## src/rtl/camera_stream_emulator.sv

```systemverilog
// OV7670-style camera byte-stream source: PCLK/VSYNC/HREF/8-bit data carrying
// RGB332 test patterns, two bytes per pixel, for exercising the capture path.
module camera_stream_emulator #(
  parameter int H_ACTIVE      = 176,
  parameter int H_BLANK       = 20,
  parameter int V_ACTIVE      = 144,
  parameter int V_SYNC_LINES  = 3,
  parameter int V_BACK_LINES  = 17,
  parameter int V_FRONT_LINES = 10,
  parameter int BAR_SHIFT     = 4
) (
  input  logic        CLK,
  input  logic        RESET,
  input  logic        ENABLE,
  input  logic [1:0]  PATTERN,
  input  logic [7:0]  SOLID_COLOR,
  output logic        PCLK_OUT,
  output logic        VSYNC,
  output logic        HREF,
  output logic [7:0]  CAMERA_OUT,
  output logic        FRAME_DONE,
  output logic [15:0] FRAME_COUNT
);

  localparam int LINE = 2 * H_ACTIVE + H_BLANK;
  localparam int MAX_AB = (V_ACTIVE > V_SYNC_LINES) ? V_ACTIVE : V_SYNC_LINES;
  localparam int MAX_CD = (V_BACK_LINES > V_FRONT_LINES) ? V_BACK_LINES : V_FRONT_LINES;
  localparam int MAX_LINES = (MAX_AB > MAX_CD) ? MAX_AB : MAX_CD;
  localparam int TW = $clog2(LINE);
  localparam int LW = (MAX_LINES > 1) ? $clog2(MAX_LINES) : 1;
  localparam int XW = (H_ACTIVE > 1) ? $clog2(H_ACTIVE) : 1;

  typedef enum logic [2:0] {
    ST_IDLE,
    ST_VSYNC,
    ST_VBACK,
    ST_ACTIVE,
    ST_VFRONT
  } state_t;

  state_t      state_q, state_d;
  logic [TW-1:0] tick_q, tick_d;
  logic [LW-1:0] line_q, line_d;
  logic [1:0]  pattern_q, pattern_d;
  logic [7:0]  solid_q, solid_d;
  logic        pclk_q;
  logic        vsync_q, vsync_d;
  logic        href_q, href_d;
  logic [7:0]  data_q, data_d;
  logic        done_q, done_d;
  logic [15:0] count_q, count_d;

  logic        start;
  logic        last_tick;
  logic        last_line;
  logic [7:0]  pix;

  function automatic int state_lines(input state_t s);
    case (s)
      ST_VSYNC:  return V_SYNC_LINES;
      ST_VBACK:  return V_BACK_LINES;
      ST_ACTIVE: return V_ACTIVE;
      ST_VFRONT: return V_FRONT_LINES;
      default:   return 1;
    endcase
  endfunction

  function automatic logic [7:0] pixel(input logic [1:0] pat, input logic [7:0] solid,
                                       input logic [XW-1:0] x, input logic [LW-1:0] y);
    logic [15:0] xw;
    logic [2:0]  i;
    logic        xl;
    logic        yt;
    xw = 16'(x);
    i  = 3'(xw >> BAR_SHIFT);
    xl = int'(x) < H_ACTIVE / 2;
    yt = int'(y) < V_ACTIVE / 2;
    case (pat)
      2'd0:    return solid;
      2'd1:    return {{3{i[2]}}, {3{i[1]}}, {2{i[0]}}};
      2'd2:    return xw[7:0];
      default: return (xl && yt) ? 8'hE0 : (!xl && yt) ? 8'h03 : (xl && !yt) ? 8'h1C : 8'h00;
    endcase
  endfunction

  always_comb begin
    // NOTE: every signal gets a default first so no latch is inferred.
    state_d   = state_q;
    tick_d    = tick_q;
    line_d    = line_q;
    pattern_d = pattern_q;
    solid_d   = solid_q;
    count_d   = count_q;
    done_d    = 1'b0;
    start     = 1'b0;
    last_tick = (tick_q == TW'(LINE - 1));
    last_line = (line_q == LW'(state_lines(state_q) - 1));

    if (state_q == ST_IDLE) begin
      start = ENABLE;
    end else if (last_tick) begin
      tick_d = '0;
      if (last_line) begin
        line_d = '0;
        case (state_q)
          ST_VSYNC:  state_d = ST_VBACK;
          ST_VBACK:  state_d = ST_ACTIVE;
          ST_ACTIVE: state_d = ST_VFRONT;
          ST_VFRONT: begin
            done_d  = 1'b1;
            count_d = count_q + 1'b1;
            start   = ENABLE;
            state_d = ST_IDLE;
          end
          default:   state_d = ST_IDLE;
        endcase
      end else begin
        line_d = line_q + 1'b1;
      end
    end else begin
      tick_d = tick_q + 1'b1;
    end

    // Pattern inputs are captured only here, so mid-frame changes wait a frame.
    if (start) begin
      state_d   = ST_VSYNC;
      tick_d    = '0;
      line_d    = '0;
      pattern_d = PATTERN;
      solid_d   = SOLID_COLOR;
    end

    // Outputs describe the tick being entered, so they register with the state.
    vsync_d = (state_d == ST_VSYNC);
    href_d  = (state_d == ST_ACTIVE) && (tick_d < TW'(2 * H_ACTIVE));
    pix     = pixel(pattern_d, solid_d, XW'(tick_d >> 1), line_d);
    data_d  = '0;
    if (href_d) begin
      data_d = tick_d[0] ? {5'b00000, pix[7:5]} : {pix[4:2], 3'b000, pix[1:0]};
    end
  end

  always_ff @(posedge CLK or posedge RESET) begin
    if (RESET) begin
      state_q   <= ST_IDLE;
      tick_q    <= '0;
      line_q    <= '0;
      pattern_q <= '0;
      solid_q   <= '0;
      pclk_q    <= 1'b0;
      vsync_q   <= 1'b0;
      href_q    <= 1'b0;
      data_q    <= '0;
      done_q    <= 1'b0;
      count_q   <= '0;
    end else begin
      // NOTE: non-blocking assignments so every flop samples pre-edge values.
      pclk_q <= ~pclk_q;
      if (pclk_q) begin
        state_q   <= state_d;
        tick_q    <= tick_d;
        line_q    <= line_d;
        pattern_q <= pattern_d;
        solid_q   <= solid_d;
        vsync_q   <= vsync_d;
        href_q    <= href_d;
        data_q    <= data_d;
        done_q    <= done_d;
        count_q   <= count_d;
      end else begin
        // FRAME_DONE is a single-CLK pulse, not a full tick.
        done_q <= 1'b0;
      end
    end
  end

  assign PCLK_OUT    = pclk_q;
  assign VSYNC       = vsync_q;
  assign HREF        = href_q;
  assign CAMERA_OUT  = data_q;
  assign FRAME_DONE  = done_q;
  assign FRAME_COUNT = count_q;

endmodule

```

## config.mk

```make
export PLATFORM = ihp-sg13g2
export DESIGN_NAME = camera_stream_emulator
export DESIGN_NICKNAME = d
export VERILOG_FILES = /design/src/rtl/camera_stream_emulator.sv
export SDC_FILE = /design/constraint.sdc
export NUM_CORES = 1
export LEC_CHECK = 0
export BUFFER_PORTS_ARGS = -buffer_cell sg13g2_buf_2
export CORE_UTILIZATION = 50
export CTS_CLUSTER_DIAMETER = 100
export DETAILED_ROUTE_END_ITERATION = 12
export PLACE_DENSITY = 0.76
export SYNTH_ARGS = -nofsm -noshare
export SYNTH_HDL_FRONTEND = slang
export SYNTH_SLANG_ARGS = --single-unit
```

## constraint.sdc

```tcl
create_clock -name CLK -period 2 [get_ports CLK]
set_clock_uncertainty 0.1 [all_clocks]
set_input_delay 0.2 -clock CLK [delete_from_list [all_inputs] [get_ports CLK]]
set_output_delay 0.2 -clock CLK [all_outputs]
set_load 0.005 [all_outputs]
```

==> results of run 1 <==
## worst paths after layout
| path | start | slack [ns] | endpoint | cells past startpoint |
|---|---|---|---|---|
| max in group asynchronous | RESET | 1.06 | tick_q[0] | 4 |
| min | SOLID_COLOR[6] | 0.05 | solid_q[6] | 2 |
| min in group asynchronous | RESET | 0.19 | FRAME_COUNT[10] | 2 |
| max | state_q[2] | 0.03 | CAMERA_OUT[0] | 13 |
| max reg2reg | state_q[2] | 0.03 | CAMERA_OUT[0] | 13 |
| min reg2reg | FRAME_COUNT[15] | 0.18 | FRAME_COUNT[15] | 1 |
## logic make-up after synthesis
family                    after synthesis
muxes                                  19
xor gates and xnor gates               26
buffers and inverters                  32
and+or+nand+nor                       165
DFF                                    56
AOI/OAI and AO/OA                      72
other                                   1
## layout make-up
cell class                 count  area [sq um]  share of cell area (%)
multi-input combinational    282          3017                   43.84
sequential                    56          2751                   39.97
timing repair buffer         102         892.7                   12.97
clock buffer                   9         130.6                   1.898
inverter                      14         76.20                   1.107
tie                            2         14.52                  0.2109
## synthesized netlist by cell type (all sizes together) (2+ instances only)
cell	instances
nor2b	6
a22oi	8
buf	18
or3	2
nand4	14
nand2	38
xnor2	18
a21o	13
nand3	24
and2	8
nor4	5
a21oi	16
inv	14
and3	3
nand3b	3
or2	9
dfrbpq	56
nand2b	9
o21ai	31
xor2	8
nor3	14
a221oi	4
mux2	19
and4	5
nor2	24
## stage by stage
stage / cell area, sq um / setup TNS [ns] / hold slack, ns / std cells / total power, mW
final: 6882 / 0 / 0.05373 / 465 / 2.598
after global routing: 6882 / -0.4273 / 0.03375 / 465 / 2.710
after CTS: 6693 / 0 / 0.04131 / 451 / 2.569
after detailed placement: 6548 / 0 / 0.1746 / 441 / 2.184
after global placement: 6548 / 0 / 0.1691 / 441 / 2.170
after floorplan: 6018 / 0 / 0.1679 / 372 / 2.066
## state kept, by name (all words and copies together) (netlist names)
signal / count
FRAME_COUNT: 16
tick_q: 9
line_q: 8
solid_q: 8
CAMERA_OUT: 6
state_q: 3
pattern_q: 2
FRAME_DONE: 1
HREF: 1
PCLK_OUT: 1
VSYNC: 1
## worst max-delay path: stages, from the launching register on
cell and delay, ns:
dfrbpq_2 0.21, nand3b_1 0.16, buf_2 0.12, o21ai_1 0.08, mux2_2 0.24, nand4_1 0.08, buf_1 0.09, nand2_1 0.10
a22oi_1 0.17, buf_2 0.14, buf_1 0.10, nand3_1 0.09, nand3_1 0.07, a22oi_1 0.08
## timing repair
item / in CTS / in global routing
setup endpoints to repair: 3 / 15
setup buffers: 1 / 14
gates resized for setup: 0 / 15
pin swaps: 2 / 11
## report_power, final
part | internal (mW) | switching, mW
sequential | 1.65 | 0.0584
clock | 0.166 | 0.227
combinational | 0.233 | 0.261
## routing by layer
metal,track usage (%),vias up,share of wire (%)
Metal1,-,1540,-
Metal2,17.78,1353,50
Metal3,11.29,82,44
Metal4,0.02182,5,4.9
Metal5,0,-,0.73
==> impl_metrics.toml, run 1 <==
[clock_tree]
cts_tree = "done"
cts_sinks = 56
postCtsHoldBufs = 0
numCtsBuffers = 9
clock_latency_ns = 0.23
cts-root-buf = "buf_4"
cts_buffer_depth = 2
clkTransAtPathRegs_ns = 0.05
htreeDepth = 3

[synthesis]
synth-xor-area-share_pct = 6.279
synth_compound_area_share_pct = 12.34
syn_inst = 371
synth_ff_type = "dfrbpq_1"
netlist_area_sq_um = 6011
ys_types = 34
synth_top_cell_by_area = "dfrbpq_1"
ys_seq_area_share_pct = 45.64
yosys.area_share.simple_pct = 25.54
muxShareOfSynthArea_pct = 5.735
synth.top_cell.area_share_pct = 45.64
synthTopCellsByArea = "dfrbpq_1, mux2_1, o21ai_1"
avgSynthCellArea_sq_um = 16.20
ys_seq_elements = 56
synth_comb_area_leader = "simple AND/OR/NAND/NOR gates"
yosys_warnings = 1

[routing]
vias_per_cell = 6.409
dr_wl_metal4_um = 540
wirelength_mm = 10.94
via_count = 2980
metal2_length_mm = 5.504
drt-initial-drc-count = 217
firstDrtPassIters = 4
antenna_left = 0
wl_per_cell_um = 23.53
drc_errors = 0
wl_metal3_mm = 4.814

[timing]
finalCriticalPeriod_ns = 1.970
min_period_over_period_pct = 98.48
setup_violations = 0
slew_headroom_pct = 89.10
fanout_violations = 0
worst_slack_ns = 0.03046
hold_violations = 0
fmax_mhz = 507.7
final-max-slew-violation-count = 0
tightest_slew_ns = 0.2734

[pwr]
p_leak_nw = 325.1
cellPowerDensity_nw_per_um2 = 377.6
ir_worst_vdd_uv = 5516

[run]
max_cap_violations = 0

[final_layout]
post-route-util_pct = 59.68
layout-area-overhead-vs-synth_pct = 14.49
fillers = 618
final_cell_mix = "buf_1, dfrbpq_1, buf_2"
drive_gt1_share_pct = 16.34
layout_commonest_cell = "buf_1"
num_antenna_cells = 0
nNetsFinal = 480

[global_route]
grt_first_pass_wirelength_mm = 17.73
grt_pass1_vias = 2958
antenna_found_initial = 0
grt_max_degree = 9
grt_overflow_total = 0
gr-usage-all-layers_pct = 7.077

[placement]
place_congestion = 0.4895
dpl_worst_slack_ns = 0.003556
place_hpwl_mm = 8.499
io_buffers = 38

[setup_path]
critPathKind = "register to register"
end_kind = "register"
required_ns = 2.00
setup.worst_path.start_class = "register"
cp_max_fo = 5
cp.arrival_ns = 1.97

[floorplan]
dieArea_sq_um = 20920
core_sq_um = 11530
taps = 0
die_height_um = 144.6
ios = 41
fp.dieW_um = 144.6
start_util_pct = 52.12
rows = 28

[min_path]
min_path_type = "input port to register"

[outcome]
status = "completed"
Power figures use the tool's default switching activity.
==> run 2: changes to the inputs <==
Settings changed: CORE_UTILIZATION 50 to 37, PLACE_DENSITY 0.76 to 0.59, RECOVER_POWER set to 100.
Clock period 2 ns to 1.8 ns, I/O delays scaled along.
==> run 2 against run 1 <==
  * Register-to-register slack got worse by 0.11 ns
  * Worst hold slack worse by 0.028 ns
  * Power rose by 16%
  * Maximum frequency up 5.0%
  * Sequential share of layout area fell by 2.9 points
  * Cell count rose by 13%
  * Utilization down 13 points
  * Clock power up 15%
  * The flow now finishes with violations (negative setup slack)
  * Global-route usage is 0.39 points lower
  * Critical path type unchanged
  * Via count is 7.6% higher
  * Largest power group unchanged
  * Die area rose by 26%
  * First-iteration DRC count down 13%
==> impl_metrics.toml, run 2 (same netlist as run 1, synthesis figures left out) <==
[setup_path]
cpPeakStageDelay_ns = 0.25
r2r_cells = 12
crit_chain = "nand3b_1, buf_1, o21ai_1, mux2_1, nand4_1, a221oi_1, buf_1, buf_2, nor3_1, a21o_1, a22oi_1, a22oi_1"
setup.worst_path.start_class = "register"
cp.arrival_ns = 1.89
critPathKind = "register to register"
rr_endpoint = "CAMERA_OUT[1]"
cpMaxStageDelayCell = "a221oi_1"
end_kind = "register"
startpoint = "state_q[0]"
rr_startpoint = "state_q[0]"
setup.worst_path.end = "CAMERA_OUT[1]"
cp_max_fo = 5
r2r_slack_ns = -0.08
required_ns = 1.81

[placement]
io_buffers = 38
post-place-cells = 483
place_congestion = 0.4971
place_hpwl_mm = 9.782

[final_layout]
nNetsFinal = 541
num_antenna_cells = 0
fillers = 982
layout_commonest_cell = "buf_1"
post-route-util_pct = 46.78
fin_cells = 526
final_cell_mix = "buf_1, dfrbpq_1, nand2_1"
multiInputGateArea_sq_um = 3052
seqCellArea_sq_um = 2749
drive_gt1_share_pct = 12.36
layout-area-overhead-vs-synth_pct = 23.48
largest_reg_flops = 16

[pwr]
ir_worst_vdd_uv = 3582
clockPowerShare_pct = 15.0
cellPowerDensity_nw_per_um2 = 405.9
seq_power_share_pct = 62.1
p_int_mw = 2.334
p_leak_nw = 559.6
combPwrFrac_pct = 22.9
switchingPower_mw = 0.6787
power.share.switching_pct = 22.53

[min_path]
min_path_type = "input port to register"

[global_route]
grt_overflow_total = 0
antenna_found_initial = 0
grt_max_degree = 9
grt_first_pass_wirelength_mm = 20.30
gr-usage-all-layers_pct = 6.690
grt_pass1_vias = 3248

[run]
max_cap_violations = 0

[routing]
firstDrtPassIters = 4
antenna_left = 0
vias_per_cell = 6.095
dr_wl_metal4_um = 446
drc_errors = 0
via_count = 3206
wirelength_mm = 12.80
wl_per_cell_um = 24.34
drt-initial-drc-count = 188
wl_metal3_mm = 5.668
metal2_length_mm = 6.689

[floorplan]
die_height_um = 162.5
ios = 41
core_sq_um = 15870
start_util_pct = 37.88
dieArea_sq_um = 26390
taps = 0
fp.dieW_um = 162.5
rows = 33

[clock_tree]
cts_buffer_depth = 2
cts-root-buf = "buf_4"
clock_latency_ns = 0.24
numCtsBuffers = 9
cts_sinks = 56
cts_tree = "done"
htreeDepth = 3
postCtsHoldBufs = 0
clkTransAtPathRegs_ns = 0.05

[timing]
tightest_slew_ns = 0.2501
finalCriticalPeriod_ns = 1.876
fin_setup_tns_ns = -0.4730
hold_ws_ns = 0.02608
worst_slack_ns = -0.07574
fanout_violations = 0
final-max-slew-violation-count = 0
fmax_mhz = 533.1
rsz0062_at_grt = "true"
min_period_over_period_pct = 104.2
hold_violations = 0
slew_headroom_pct = 90.03
setup_violations = 13

[outcome]
status = "finished, violations left"
violations = "negative setup slack"
## run 2: cell count changes in the layout (fill, tap and decap cells not counted), sizes merged
| cell | delta |
|---|---|
| buf | +61 |
## run 2: power groups by stage
stage | clock network [mW] | registers, mW | logic (mW)
2_1_floorplan | 0 | 1.91 | 0.384
3_3_place_gp | 0 | 1.89 | 0.593
3_5_place_dp | 0 | 1.90 | 0.600
4_1_cts | 0.464 | 1.87 | 0.636
5_1_grt | 0.504 | 1.88 | 0.758
6_report | 0.452 | 1.87 | 0.689
## run 2: area by class of cell
type                    count  share of cell area, %
repair buffers            163                  18.87
flip-flops and latches     56                  37.03
tie cells                   2                 0.1956
clock buffers               9                  1.760
inverters                  14                  1.027
multi-input cells         282                  41.11
## run 2: worst min path at each step
stage                         start         endpoint  slack [ns]  cells past startpoint
global placement    FRAME_COUNT[15]  FRAME_COUNT[15]        0.17                      1
detailed placement  FRAME_COUNT[15]  FRAME_COUNT[15]        0.18                      1
finish               SOLID_COLOR[7]       solid_q[7]        0.03                      2
global route         SOLID_COLOR[7]       solid_q[7]       0.003                      2
CTS                  SOLID_COLOR[7]       solid_q[7]        0.02                      2
floorplan           FRAME_COUNT[15]  FRAME_COUNT[15]        0.17                      1
## run 2: worst max-delay path, delay by kind of cell (launching register included)
family / cells / cell delay (ns)
compound gates: 5 / 0.57
simple gates: 3 / 0.37
buf+inv: 3 / 0.33
flops: 1 / 0.21
mux: 1 / 0.18
## run 2: routing by layer
layer	vias up	track usage, %	share of wire (%)
Metal1	1658	-	-
Metal2	1470	16.62	52
Metal3	78	10.55	44
Metal4	0	0.2775	3.5
Metal5	-	0	0
## run 2: metrics by stage
stage	power, mW	area, sq um	setup WS [ns]
after floorplan	2.295	6018	-0.03642
after global placement	2.486	6887	-0.05454
after detailed placement	2.499	6902	-0.1796
after CTS	2.973	7290	-0.04700
after global routing	3.142	7423	-0.2093
final	3.013	7423	-0.07574
## run 2: repair_timing
action	CTS	global route
hold endpoints to repair	0	0
pin swaps	22	18
endpoints found under the setup margin	24	30
resized for setup	7	21
setup buffers	26	8
gates cloned	0	0
==> run 3: changes to the inputs <==
Settings changed: ABC_AREA set to 1, CORE_MARGIN set to 25, PLACE_DENSITY 0.59 to 0.6.
==> run 3 against run 2 <==
  * The flow still finishes with violations (negative setup slack)
  * Cell count grew 13%
  * Die area up 15%
  * Via count is 0.90% higher
  * Clock power is 15% higher
  * Wire length shrank 4.0%
  * Maximum frequency shrank 3.7%
  * Design area up 1.0%
  * Synthesized cell count increased by 9.4%
  * Worst hold slack better by 0.099 ns
  * Critical path type unchanged
  * Largest cell class is now flip-flops and latches
  * Largest power group unchanged
==> impl_metrics.toml, run 3 <==
[setup_path]
crit_chain = "inv_2, buf_1, nand2_1, nand2_1, nand3_1, nor2_2, nand4_1, nand2_2, nand2_2, buf_2, o21ai_1, nor2_2, buf_2, a22oi_1, nand3_1, nand2_1, nand2_1"
cpPeakStageDelay_ns = 0.20
cp.arrival_ns = 1.98
end_kind = "register"
cpMostUsedCell = "nand2_1"
cpMaxStageDelayCell = "dfrbpq_2"
setup.worst_path.start_class = "register"
critPathKind = "register to register"
cp_max_fo = 6
required_ns = 1.83

[pwr]
cellPowerDensity_nw_per_um2 = 287.9
p_leak_nw = 494.7
ir_worst_vdd_uv = 4094

[final_layout]
largest_reg_flops = 16
layout_commonest_cell = "buf_1"
layout-area-overhead-vs-synth_pct = 31.22
drive_gt1_share_pct = 17.92
nNetsFinal = 605
final_cell_mix = "buf_1, nand2_1, dfrbpq_1"
num_antenna_cells = 0

[global_route]
grt_first_pass_wirelength_mm = 19.78
grt_pass1_vias = 3260
grt_max_degree = 9
antenna_found_initial = 0
gr-usage-all-layers_pct = 5.532
grt_overflow_total = 0

[timing]
min_period_over_period_pct = 108.2
slew_headroom_pct = 90.27
final-max-slew-violation-count = 0
finalCriticalPeriod_ns = 1.947
fmax_mhz = 513.5
fanout_violations = 0
hold_violations = 0
setup_violations = 13
worst_slack_ns = -0.1473
tightest_slew_ns = 0.2441
rsz0062_at_grt = "true"
hold_ws_ns = 0.1255

[floorplan]
start_util_pct = 38.29
dieArea_sq_um = 30370
ios = 41
die_height_um = 174.3
rows = 32
core_sq_um = 14920
fp.dieW_um = 174.3
taps = 0

[routing]
drt-initial-drc-count = 115
via_count = 3235
antenna_left = 0
vias_per_cell = 5.419
drc_errors = 0
wl_per_cell_um = 20.58
wirelength_mm = 12.29
firstDrtPassIters = 4

[clock_tree]
clock_latency_ns = 0.24
cts_sinks = 56
numCtsBuffers = 9
cts_tree = "done"
cts_buffer_depth = 2
postCtsHoldBufs = 0
clkTransAtPathRegs_ns = 0.05
htreeDepth = 3
cts-root-buf = "buf_4"

[synthesis]
synthTopCellsByArea = "dfrbpq_1, nand2_1, nor2_1"
ys_seq_elements = 56
synth.cells.most_frequent = "nand2_1, nor2_1, dfrbpq_1"
synth.top_cell.area_share_pct = 48.02
synth_ff_type = "dfrbpq_1"
netlist_area_sq_um = 5714
avgSynthCellArea_sq_um = 14.07
synth_top_cell_by_area = "dfrbpq_1"
ys_seq_area_share_pct = 48.02
yosys.cell_count.top_type = "nand2_1"
yosys_warnings = 1
ys_types = 29
syn_inst = 406

[placement]
place_congestion = 0.4743
io_buffers = 38
dpl_worst_slack_ns = -0.1795
place_hpwl_mm = 9.281

[outcome]
violations = "negative setup slack"
status = "finished, violations left"

[run]
max_cap_violations = 0

[min_path]
min_path_type = "input port to register"
## run 3: metal layers
layer	routed length, um	global-route usage [%]	up-vias
Metal3	5039	8.143	75
Metal4	438	0.1595	4
Metal5	6	0	-
Metal2	6804	14.56	1439
Metal1	-	-	1717
## run 3: cell type report
class,instances,area (sq um)
tie,2,14.52
inverter,51,304.8
clock buffer,16,181.4
sequential,56,2749
fill,910,7425
multi-input combinational,286,2723
timing repair buffer,186,1524
## run 3: cell families after synthesis
kind of cell	Yosys count	share of synthesized area, %
simple gates	209	29.98
buf+inv	63	6.955
flops	56	48.02
compound gates	55	9.207
xor+xnor	20	5.081
mux	2	0.6351
other cells	1	0.1270
## run 3: worst paths after layout
kind,slack [ns],start,to,cells past startpoint
setup / recovery,-0.15,state_q[2],CAMERA_OUT[6],17
hold / removal,0.13,SOLID_COLOR[7],solid_q[7],5
setup reg to reg,-0.15,state_q[2],CAMERA_OUT[6],17
hold reg to reg,0.19,FRAME_COUNT[15],FRAME_COUNT[15],1
max in group asynchronous,0.92,RESET,tick_q[3],4
min in group asynchronous,0.19,RESET,tick_q[4],2
## run 3: what timing repair did
action,in CTS,in global routing
gates resized for setup,29,34
endpoints found under the setup margin,12,35
setup buffers,30,14
pin swaps,20,16
## run 3: critical path: cells and delay by family, from the launching register on
| family | cells | cell delay, ns |
|---|---|---|
| simple gates | 11 | 0.91 |
| buf+inv | 4 | 0.35 |
| compound gates | 2 | 0.28 |
| flops | 1 | 0.20 |
## run 3: through the flow
step	TNS, ns	instances	area, sq um	total power, mW	util [%]
after global routing	-4.064	597	7497	2.222	50.24
after floorplan	-0.001219	407	5737	1.646	-
after detailed placement	-1.015	547	6831	1.664	45.78
after global placement	-0.5377	546	6824	1.663	45.73
final	-1.017	597	7497	2.158	50.24
after CTS	-0.5064	593	7377	2.175	49.44
## run 3: power by group
part / switching (mW) / total, mW / internal (mW)
Combinational: 0.0207 / 0.0312 / 0.0104
Clock: 0.292 / 0.521 / 0.229
Sequential: 0 / 1.61 / 1.61
Total: 0.312 / 2.16 / 1.85
